==> src/rtl/chiselwatt_clk_pkg.sv <==
// Shared definitions for the Chiselwatt clock/reset sequencing logic:
// sequencer state encoding, default cycle counts and counter sizing.
package chiselwatt_clk_pkg;

  typedef enum logic [1:0] {
    WAIT_LOCK = 2'd0,
    QUALIFY   = 2'd1,
    HOLD      = 2'd2,
    RUN       = 2'd3
  } seq_state_t;

  localparam int DEF_SYNC_STAGES = 2;
  localparam int DEF_LOCK_CYCLES = 1024;
  localparam int DEF_HOLD_CYCLES = 16;
  localparam int DEF_BTN_CYCLES  = 65536;

  // Width needed to hold the largest of the three cycle counts.
  function automatic int cnt_width(input int lock_cycles, input int hold_cycles,
                                   input int btn_cycles);
    int max_cycles;
    max_cycles = lock_cycles;
    if (hold_cycles > max_cycles) max_cycles = hold_cycles;
    if (btn_cycles > max_cycles) max_cycles = btn_cycles;
    return $clog2(max_cycles + 1);
  endfunction

endpackage

==> src/rtl/sync_debounce.sv <==
// Multi-flop synchroniser for an asynchronous input, with an optional
// low-level debounce counter that emits one pulse per sustained low period.
module sync_debounce
  import chiselwatt_clk_pkg::*;
#(
  parameter int STAGES   = DEF_SYNC_STAGES,
  parameter bit DEBOUNCE = 1'b1,
  parameter int CYCLES   = DEF_BTN_CYCLES,
  parameter int CNT_W    = 17
) (
  input  logic clock,
  input  logic reset_n,
  input  logic raw,
  output logic level,
  output logic press
);

  logic [STAGES-1:0] chain;
  logic [CNT_W-1:0]  cnt;

  always_ff @(posedge clock or negedge reset_n) begin
    if (!reset_n) begin
      chain <= '0;
    end else begin
      chain <= {chain[STAGES-2:0], raw};
    end
  end

  assign level = chain[STAGES-1];

  // Counter saturates at CYCLES-1 while held low, so a long press pulses once.
  always_ff @(posedge clock or negedge reset_n) begin
    if (!reset_n) begin
      cnt   <= '0;
      press <= 1'b0;
    end else begin
      press <= 1'b0;
      if (level) begin
        cnt <= '0;
      end else if (cnt != CNT_W'(CYCLES - 1)) begin
        cnt   <= cnt + CNT_W'(1);
        press <= DEBOUNCE && (cnt == CNT_W'(CYCLES - 2));
      end
    end
  end

endmodule

==> src/rtl/pll_reset_sequencer.sv <==
// Turns raw PLL lock and the user button into a clean registered core reset:
// lock must be stable for LOCK_CYCLES, then reset is held HOLD_CYCLES more.
module pll_reset_sequencer
  import chiselwatt_clk_pkg::*;
#(
  parameter int SYNC_STAGES = DEF_SYNC_STAGES,
  parameter int LOCK_CYCLES = DEF_LOCK_CYCLES,
  parameter int HOLD_CYCLES = DEF_HOLD_CYCLES,
  parameter int BTN_CYCLES  = DEF_BTN_CYCLES,
  parameter int CNT_W       = cnt_width(LOCK_CYCLES, HOLD_CYCLES, BTN_CYCLES)
) (
  input  logic       clock,
  input  logic       reset_n,
  input  logic       pll_lock,
  input  logic       btn_n,
  output logic       core_reset,
  output logic       ready,
  output logic [7:0] lock_loss_count,
  output logic [1:0] state_o
);

  logic             lock_s;
  logic             btn_s;
  logic             btn_press;
  logic             unused_lock_press;
  seq_state_t       state;
  seq_state_t       state_n;
  logic [CNT_W-1:0] cnt;
  logic [CNT_W-1:0] cnt_n;
  logic [7:0]       loss_n;

  sync_debounce #(
    .STAGES  (SYNC_STAGES),
    .DEBOUNCE(1'b0),
    .CYCLES  (2),
    .CNT_W   (2)
  ) u_lock_sync (
    .clock  (clock),
    .reset_n(reset_n),
    .raw    (pll_lock),
    .level  (lock_s),
    .press  (unused_lock_press)
  );

  sync_debounce #(
    .STAGES  (SYNC_STAGES),
    .DEBOUNCE(1'b1),
    .CYCLES  (BTN_CYCLES),
    .CNT_W   (CNT_W)
  ) u_btn_sync (
    .clock  (clock),
    .reset_n(reset_n),
    .raw    (btn_n),
    .level  (btn_s),
    .press  (btn_press)
  );

  // Outputs are registered from the next state so they move with the state.
  always_ff @(posedge clock or negedge reset_n) begin
    if (!reset_n) begin
      state           <= WAIT_LOCK;
      cnt             <= '0;
      lock_loss_count <= '0;
      core_reset      <= 1'b1;
      ready           <= 1'b0;
    end else begin
      state           <= state_n;
      cnt             <= cnt_n;
      lock_loss_count <= loss_n;
      core_reset      <= (state_n != RUN);
      ready           <= (state_n == RUN);
    end
  end

  // Loss of lock takes priority over the button everywhere.
  always_comb begin
    state_n = state;
    cnt_n   = '0;
    loss_n  = lock_loss_count;
    case (state)
      WAIT_LOCK: begin
        if (lock_s) state_n = QUALIFY;
      end
      QUALIFY: begin
        if (!lock_s) begin
          state_n = WAIT_LOCK;
        end else if (cnt == CNT_W'(LOCK_CYCLES - 1)) begin
          state_n = HOLD;
        end else begin
          cnt_n = cnt + CNT_W'(1);
        end
      end
      HOLD: begin
        if (!lock_s) begin
          state_n = WAIT_LOCK;
        end else if (cnt == CNT_W'(HOLD_CYCLES - 1)) begin
          state_n = RUN;
        end else begin
          cnt_n = cnt + CNT_W'(1);
        end
      end
      RUN: begin
        if (!lock_s) begin
          state_n = WAIT_LOCK;
          if (lock_loss_count != 8'hFF) loss_n = lock_loss_count + 8'd1;
        end else if (btn_press) begin
          state_n = HOLD;
        end
      end
    endcase
  end

  assign state_o = state;

endmodule
==> config.mk <==
export PLATFORM = ihp-sg13g2
export DESIGN_NAME = pll_reset_sequencer
export DESIGN_NICKNAME = d
export VERILOG_FILES = /design/src/rtl/chiselwatt_clk_pkg.sv /design/src/rtl/sync_debounce.sv /design/src/rtl/pll_reset_sequencer.sv
export SDC_FILE = /design/constraint.sdc
export NUM_CORES = 1
export LEC_CHECK = 0
export BUFFER_PORTS_ARGS = -buffer_cell sg13g2_buf_2
export CORE_MARGIN = 22
export CORE_UTILIZATION = 55
export DETAILED_ROUTE_END_ITERATION = 10
export PLACE_DENSITY_LB_ADDON = 0.1
export SLEW_MARGIN = 20
export SYNTH_ARGS = -nofsm -noshare
export SYNTH_HDL_FRONTEND = slang
export SYNTH_SLANG_ARGS = --single-unit
==> constraint.sdc <==
create_clock -name clock -period 1.6 [get_ports clock]
set_clock_uncertainty 0.2 [all_clocks]
set_input_delay 0.32 -clock clock [delete_from_list [all_inputs] [get_ports clock]]
set_output_delay 0.32 -clock clock [all_outputs]
set_load 0.01 [all_outputs]
==> results.yml, run 1 <==
pwr:
  leakage_nw: 200.3
  power_density_nw_per_um2: 462.5
  ir_worst_vdd_v: 0.003009
  p_total_mw: 2.287
global_routing:
  grt_max_degree: 9
  gr-total-overflow: 0
  antenna_found_initial: 0
  grt_pass1_wl_um: 10940
  grt_pass1_vias: 1938
  grt_usage: 0.05381
worst_setup_path:
  crit_path_cell_trace: "nand4_1 -> nor4_2 -> buf_1 -> nand2_1 -> a21oi_1"
  reg2reg_depth: 5
  critPathRequiredTime_ns: 1.51
  crit_path_end_kind: "flip-flop"
  crit_type: "flip-flop to flip-flop"
  rrSetupSlack_ns: 0.17
  critical_path.max_fanout: 8
  r2r-end: "u_btn_sync.cnt[0]"
  slowest_delay_ns: 0.31
  startpoint: "u_btn_sync.cnt[6]"
  arrival_ns: 1.34
  crit_slowest_cell: "nor4_2"
  cp-start-kind: "flip-flop"
  r2r_start: "u_btn_sync.cnt[6]"
synth:
  synth_seq_area_share: 0.5577
  synth_top_area_frac: 0.5577
  synth.distinct_cells: 26
  synth_fp_nets: 256
  synth_area_leaders: "dfrbpq_1, nor2_1, a21oi_1"
  avgSynthCellArea_um2: 17.78
  ys_warn_count: 1
  ys_seq_elements: 51
  synth_area_leader_cell: "dfrbpq_1"
  syn_area_um2: 4480
  syn_inst: 252
sta:
  period_share: 0.8955
  rsz0062_at_grt: "no"
  tightestPinTransition_ns: 0.3353
  finalSetupTns_ns: 0
  fmax_mhz: 697.9
  setup_viol: 0
  finalHoldViolations: 0
  drv_fanout: 0
  max_slew_margin: 0.8663
  drv_slew: 0
  fin_crit_ns: 1.433
drt:
  first_pass_iters: 4
  wl_per_cell_um: 21.77
  via_per_inst: 6.321
  wl_metal2_um: 3545
  drc_errors: 0
  vias: 1890
  drtAntennaViolNets: 0
  drtIter0Drc: 87
  wl_metal4_um: 127
  dr_wl_metal3_um: 2837
  drt_wl_total_um: 6510
worst_hold_path:
  min-delay-path-class: "flip-flop to flip-flop"
  min_to: "u_lock_sync.chain[1]"
  holdPathStages: 0
  worstHoldStart: "u_lock_sync.chain[0]"
final_layout:
  drive_above_1_share: 0.1003
  final_cells: 299
  final_cell_mix: "dfrbpq_1, nor2_1, inv_1"
  syn2layout_area_growth_pct: 10.41
  final_common_cell: "dfrbpq_1"
  layout.nets: 300
  diodes: 0
floorplan:
  start_util: 0.5741
  core_region_area_um2: 7804
  n_tap_cell: 0
  pin_count: 16
  die_h_um: 134.3
  chipWidth_um: 134.3
  die_area_um2: 18020
  row_count: 23
place:
  port_buffers: 15
  gp_congestion: 0.4734
  placed_cells: 282
  dp_hpwl_um: 4732
clock_tree:
  clock_path_buffers: 2
  clk_pin_slew_worst_paths_ns: 0.05
  root_buffer: "buf_4"
  tritoncts: "done"
  cts_buffers: 9
  cts_htree_levels: 3
  cts_setup_buffers: 0
  clkSinkCount: 51
  clk_latency_ns: 0.24
outcome:
  status: "completed"
run:
  max-cap-violations: 0
==> metal layers <==
metal	GRT usage	vias up	share of wire
Metal1	-	1012	-
Metal2	0.1405	846	0.54
Metal3	0.08214	32	0.44
Metal4	0	0	0.020
Metal5	0	-	0
==> power by group <==
group          internal [mW]  switching [mW]  total (mW)
registers               1.73         0.00901        1.73
clock network          0.217           0.280       0.497
logic                 0.0205          0.0350      0.0555
==> state kept, by name, indices dropped and copies added, names as in the netlist <==
signal / count
lock_loss_count: 8
u_btn_sync.chain: 2
cnt: 17
u_btn_sync.press: 1
ready: 1
u_btn_sync.cnt: 17
core_reset: 1
u_lock_sync.chain: 2
state_o: 2
==> Yosys cell counts <==
master and count:
dfrbpq_1 51, nor2_1 35, a21oi_1 20, inv_1 16, nand2_1 13, nand4_1 12, nor4_1 11, mux2_1 10
nor3_1 10, o21ai_1 9, and2_1 8, xnor2_1 8, nand2b_1 7, nand3_1 6, xor2_1 6, and3_1 5
nor2b_1 5, a21o_1 3, buf_1 3, nand3b_1 3, nor4_2 3, and4_1 2, buf_2 2, or2_1 2
nor3_2 1, or3_1 1
==> critical path: cells and delay by family (launching register included) <==
family          cells  cell delay, ns
simple gates        3            0.60
flops               1            0.25
buf+inv             1            0.16
compound gates      1            0.10
==> cell type report <==
class	count	area, um^2
multi-input cells	180	1854
fillers	386	2858
repair buffers	38	348.4
inverters	16	87.09
clock buffers	9	130.6
flip-flops and latches	51	2498
clock inverters	5	27.22
==> through the flow <==
| stage | worst slack, ns | hold slack [ns] | cell area, um^2 | utilization |
|---|---|---|---|---|
| finish | 0.1672 | 0.004806 | 4946 | 0.6338 |
| detailed placement | 0.1969 | -0.01452 | 4739 | 0.6073 |
| global route | 0.05892 | 0.01379 | 4946 | 0.6338 |
| CTS | 0.1897 | 0.007675 | 4946 | 0.6338 |
| global placement | 0.2173 | -0.01512 | 4739 | 0.6073 |
| floorplan | 0.3350 | -0.01642 | 4480 | - |
==> what timing repair did <==
action                                 4_1_cts  5_1_grt
hold buffers                                 3        0
resized for setup                            0        0
endpoints found under the hold margin        3        0
==> worst max-delay path by stage <==
stage	slack, ns	cells after the start	endpoint
3_5_place_dp	0.20	5	u_btn_sync.cnt[13]
4_1_cts	0.19	5	u_btn_sync.cnt[1]
3_3_place_gp	0.22	5	u_btn_sync.cnt[13]
5_1_grt	0.06	5	u_btn_sync.cnt[13]
6_report	0.17	5	u_btn_sync.cnt[0]
2_1_floorplan	0.33	4	lock_loss_count[6]
==> logic make-up (layout without fill, tap and decap cells) <==
kind of cell           after synthesis  in the layout  share of synthesized area
AO/OA/AOI/OAI                       32             32                    0.06723
XOR/XNOR                            14             14                    0.04536
buffers and inverters               21             68                    0.02835
flip-flops                          51             51                     0.5577
multiplexers                        10             10                    0.04050
AND/OR/NAND/NOR                    124            124                     0.2608
No activity file was read; power rests on OpenSTA's default activity.
==> run 2, diff against run 1 <==
--- a/config.mk
+++ b/config.mk
@@ -6,9 +6,10 @@
 export NUM_CORES = 1
 export LEC_CHECK = 0
 export BUFFER_PORTS_ARGS = -buffer_cell sg13g2_buf_2
-export CORE_MARGIN = 22
+export CORE_MARGIN = 20
 export CORE_UTILIZATION = 55
 export DETAILED_ROUTE_END_ITERATION = 10
+export GPL_TIMING_DRIVEN = 0
 export PLACE_DENSITY_LB_ADDON = 0.1
 export SLEW_MARGIN = 20
 export SYNTH_ARGS = -nofsm -noshare
==> run 2 against run 1 <==
Net effect:
- first-iteration DRC count decreased by 18%
- sequential power about the same
- largest power group unchanged
- via count decreased by 1.1%
- register-to-register slack about the same
- power decreased by 0.46%
- wire length increased by 2.6%
- the flow now finishes with violations (hold timing)
- worst setup slack got worse by 0.0079 ns
- die area decreased by 5.9%
- maximum frequency decreased by 0.55%
==> results.yml, run 2 (synthesized netlist as in run 1, its figures left out) <==
sta:
  finalHoldViolations: 1
  tightestPinTransition_ns: 0.3986
  setup_ws_ns: 0.1593
  fmax_mhz: 694.1
  drv_fanout: 0
  drv_slew: 0
  finalSetupTns_ns: 0
  holdWs_ns: -0.001533
  max_slew_margin: 0.8410
  fin_crit_ns: 1.441
  rsz0062_at_grt: "no"
  setup_viol: 0
  period_share: 0.9004
worst_setup_path:
  arrival_ns: 1.36
  reg2reg_depth: 5
  crit_path_end_kind: "flip-flop"
  cp-start-kind: "flip-flop"
  crit_type: "flip-flop to flip-flop"
  critical_path.max_fanout: 8
  critPathRequiredTime_ns: 1.52
  rrSetupSlack_ns: 0.16
  r2r-end: "lock_loss_count[6]"
  r2r_start: "state_o[0]"
clock_tree:
  clock_path_buffers: 2
  clkSinkCount: 51
  clk_pin_slew_worst_paths_ns: 0.05
  clk_latency_ns: 0.23
  cts_htree_levels: 3
  root_buffer: "buf_4"
  tritoncts: "done"
  cts_buffers: 9
floorplan:
  row_count: 23
  start_util: 0.5741
  chipWidth_um: 130.3
  pin_count: 16
  die_h_um: 130.3
  core_region_area_um2: 7804
  die_area_um2: 16970
  n_tap_cell: 0
outcome:
  violations: "hold timing"
  status: "finished with violations"
drt:
  vias: 1870
  drtIter0Drc: 71
  drc_errors: 0
  drt_wl_total_um: 6678
  via_per_inst: 6.213
  wl_per_cell_um: 22.19
  first_pass_iters: 4
  drtAntennaViolNets: 0
final_layout:
  drive_above_1_share: 0.1030
  postLayoutCellArea_um2: 4941
  syn2layout_area_growth_pct: 10.29
  top_regs: "cnt: 17 flops, u_btn_sync.cnt: 17 flops, lock_loss_count: 8 flops"
  final_cell_mix: "dfrbpq_1, nor2_1, inv_1, buf_1, a21oi_1"
  layout.nets: 302
  diodes: 0
  fill_cells: 401
  postLayoutCoreUtil: 0.6331
  final_common_cell: "dfrbpq_1"
worst_hold_path:
  min_to: "u_btn_sync.chain[1]"
  holdPathStages: 0
  worstHoldStart: "u_btn_sync.chain[0]"
  min-delay-path-class: "flip-flop to flip-flop"
pwr:
  p_total_mw: 2.277
  power_density_nw_per_um2: 460.9
  ir_worst_vdd_v: 0.001833
  leakage_nw: 196.2
global_routing:
  grt_pass1_vias: 1898
  gr-total-overflow: 0
  metal2_usage: 0.1397
  global_route.usage.metal3: 0.08595
  use_metal4: 0
  antenna_found_initial: 0
  grt_max_degree: 9
  grt_usage: 0.05469
  grt_pass1_wl_um: 10870
  grt-busiest-layer: "Metal2"
place:
  gp_congestion: 0.4987
  dp_hpwl_um: 4909
  dpl-instance-area_um2: 4725
  dp_slack_ns: 0.09791
  port_buffers: 15
run:
  max-cap-violations: 0
-- run 2: worst max path at each step --
| stage | from | to | slack (ns) |
|---|---|---|---|
| 2_1_floorplan | state_o[0] | lock_loss_count[6] | 0.33 |
| 3_3_place_gp | u_btn_sync.cnt[4] | u_btn_sync.cnt[10] | 0.20 |
| 3_5_place_dp | cnt[0] | state_o[0] | 0.1 |
| 4_1_cts | cnt[0] | state_o[0] | 0.08 |
| 5_1_grt | state_o[0] | cnt[13] | 0.04 |
| 6_report | state_o[0] | lock_loss_count[6] | 0.16 |
-- run 2: routing by layer --
metal   share of wire  wire (um)
Metal2           0.54       3585
Metal4          0.012         80
Metal3           0.45       3012
Metal5              0          0
-- run 2: repair_timing --
item	4_1_cts	5_1_grt
setup buffers	0	3
hold buffers	2	0
resized for setup	0	1
setup endpoints to repair	0	10
hold endpoints to repair	2	0
-- run 2: critical path, cell delays in order, from the launching register on --
cell and delay, ns:
dfrbpq_1 0.18, buf_1 0.16, nand3b_1 0.19, nor3_1 0.25, and3_1 0.19, mux2_1 0.16
-- run 2: layout make-up --
type | instances | area (um^2) | area share
Sequential cell | 51 | 2498 | 0.5057
Multi-Input combinational cell | 180 | 1858 | 0.3761
Timing Repair Buffer | 35 | 299.4 | 0.06059
Clock buffer | 9 | 130.6 | 0.02644
Inverter | 16 | 87.09 | 0.01763
Buffer | 5 | 39.92 | 0.008079
Clock inverter | 5 | 27.22 | 0.005509
-- run 2: stage by stage --
step                std cells  hold WS [ns]
floorplan                 252      -0.01642
global placement          267      -0.01507
detailed placement        282      -0.01312
CTS                       298     0.0004151
global route              301      0.005440
finish                    301     -0.001533
-- run 2: where the power goes --
part / switching (mW) / total [mW] / internal [mW]
Clock: 0.272 / 0.489 / 0.217
Combinational: 0.0372 / 0.0546 / 0.0175
Sequential: 0.00763 / 1.73 / 1.73
Total: 0.316 / 2.28 / 1.96
==> run 3, diff against run 2 <==
--- a/config.mk
+++ b/config.mk
@@ -7,7 +7,7 @@
 export LEC_CHECK = 0
 export BUFFER_PORTS_ARGS = -buffer_cell sg13g2_buf_2
 export CORE_MARGIN = 20
-export CORE_UTILIZATION = 55
+export CORE_UTILIZATION = 59
 export DETAILED_ROUTE_END_ITERATION = 10
 export GPL_TIMING_DRIVEN = 0
 export PLACE_DENSITY_LB_ADDON = 0.1
==> run 3 against run 2 <==
Net effect:
- wire length is 1.2% lower
- global-route usage grew 0.53 points
- the flow now finishes without violations
- clock power shrank 1%
- largest cell class unchanged
- count of clock-buffer cells in the layout unchanged
- hold slack better by 0.0079 ns
- power about the same
- core utilization increased by 5.2 points
==> results.yml, run 3 (synthesized netlist as in run 1, its figures left out) <==
global_routing:
  grt_pass1_wl_um: 11020
  grt_pass1_vias: 1941
  grt_max_degree: 9
  gr-total-overflow: 0
  grt_usage: 0.05996
  antenna_found_initial: 0
final_layout:
  layout.nets: 303
  top_regs: "cnt: 17 flops, u_btn_sync.cnt: 17 flops, lock_loss_count: 8 flops"
  fill_cells: 335
  regArea_um2: 2498
  final_cell_mix: "dfrbpq_1, nor2_1, inv_1, buf_1, a21oi_1"
  final_common_cell: "dfrbpq_1"
  final_cells: 302
  drive_above_1_share: 0.09934
  diodes: 0
  multi_input_area_um2: 1854
  postLayoutCellArea_um2: 4953
  syn2layout_area_growth_pct: 10.57
sta:
  drv_fanout: 0
  tightestPinTransition_ns: 0.3935
  holdWs_ns: 0.006403
  finalHoldViolations: 0
  fmax_mhz: 677.6
  finalSetupTns_ns: 0
  setup_viol: 0
  period_share: 0.9223
  drv_slew: 0
  fin_crit_ns: 1.476
  max_slew_margin: 0.8430
  rsz0062_at_grt: "no"
floorplan:
  start_util: 0.6200
  die_area_um2: 16160
  row_count: 22
  die_h_um: 127.1
  core_region_area_um2: 7225
  n_tap_cell: 0
  pin_count: 16
  chipWidth_um: 127.1
drt:
  drtIter0Drc: 74
  drc_errors: 0
  wl_per_cell_um: 21.85
  drt_wl_total_um: 6598
  first_pass_iters: 4
  drtAntennaViolNets: 0
  vias: 1864
  via_per_inst: 6.172
worst_setup_path:
  crit_slowest_cell: "nor3_1"
  crit_path_cell_trace: "buf_1 -> nand3b_1 -> nor3_1 -> and3_1 -> mux2_1"
  slowest_delay_ns: 0.24
  cp-start-kind: "flip-flop"
  arrival_ns: 1.39
  crit_path_end_kind: "flip-flop"
  path_buf_inv: 1
  critPathRequiredTime_ns: 1.52
  reg2reg_depth: 5
  crit_cells: 5
  crit_type: "flip-flop to flip-flop"
  rrSetupSlack_ns: 0.12
  critical_path.max_fanout: 8
  critical-path-top-delay-family: "simple AND/OR/NAND/NOR gates"
place:
  port_buffers: 15
  dp_hpwl_um: 4823
  dpl-instance-area_um2: 4732
  placed_cells: 283
  gp_congestion: 0.4649
clock_tree:
  clk_pin_slew_worst_paths_ns: 0.05
  cts_resized: 0
  tritoncts: "done"
  cts_buffers: 9
  clock_path_buffers: 2
  cts_htree_levels: 3
  clkSinkCount: 51
  clk_latency_ns: 0.23
  root_buffer: "buf_4"
pwr:
  p_seq_frac: 0.762
  power_frac_clock: 0.213
  intPower_mw: 1.962
  power.switching_mw: 0.3125
  ir_worst_vdd_v: 0.004407
  p_total_mw: 2.275
  power_density_nw_per_um2: 459.3
  p_comb_frac: 0.025
  switching_share: 0.1374
  leakage_nw: 165.3
outcome:
  status: "completed"
worst_hold_path:
  min-delay-path-class: "flip-flop to flip-flop"
  holdPathStages: 0
run:
  max-cap-violations: 0
## run 3: cell type report
cell class | instances | area share
plain buffers | 5 | 0.008059
clock buffers | 9 | 0.02637
clock inverters | 5 | 0.005495
inverters | 16 | 0.01758
multi-input cells | 180 | 0.3744
flip-flops and latches | 51 | 0.5044
repair buffers | 36 | 0.06374
## run 3: final timing paths
kind,to,from
max,lock_loss_count[6],state_o[0]
min,u_lock_sync.chain[1],u_lock_sync.chain[0]
max reg2reg,lock_loss_count[6],state_o[0]
min reg2reg,u_lock_sync.chain[1],u_lock_sync.chain[0]
max in group asynchronous,lock_loss_count[3],reset_n
min in group asynchronous,u_btn_sync.cnt[5],reset_n
## run 3: layer usage
metal   global-route usage  vias to the layer above  routed length (um)
Metal5                   0                        -                   0
Metal4                   0                        0                  66
Metal3             0.09942                       14                3060
Metal2              0.1461                      840                3472
Metal1                   -                     1010                   -
## run 3: timing repair
item	CTS	global route
setup endpoints to repair	0	3
hold buffers	3	0
setup buffers	0	2
endpoints found under the hold margin	3	0
## run 3: per-stage QoR
step	utilization	worst slack, ns
after CTS	0.6836	0.08483
after detailed placement	0.6549	0.08586
after global routing	0.6856	0.02896
final	0.6856	0.1243
after floorplan	-	0.3350
after global placement	0.6389	0.2015
## run 3: worst register-to-register path, delay by kind of cell (launching register included)
| family | cells | stage delay [ns] |
|---|---|---|
| AND/OR/NAND/NOR | 3 | 0.64 |
| multiplexers | 1 | 0.17 |
| flip-flops | 1 | 0.19 |
| buffers and inverters | 1 | 0.17 |
## run 3: power by group through the flow
stage / Clock [mW] / Sequential, mW / Combinational, mW
after floorplan: 0 / 1.76 / 0.0183
after global placement: 0 / 1.76 / 0.0424
after detailed placement: 0 / 1.76 / 0.0521
after CTS: 0.504 / 1.73 / 0.0569
after global routing: 0.553 / 1.73 / 0.0633
final: 0.484 / 1.73 / 0.0567
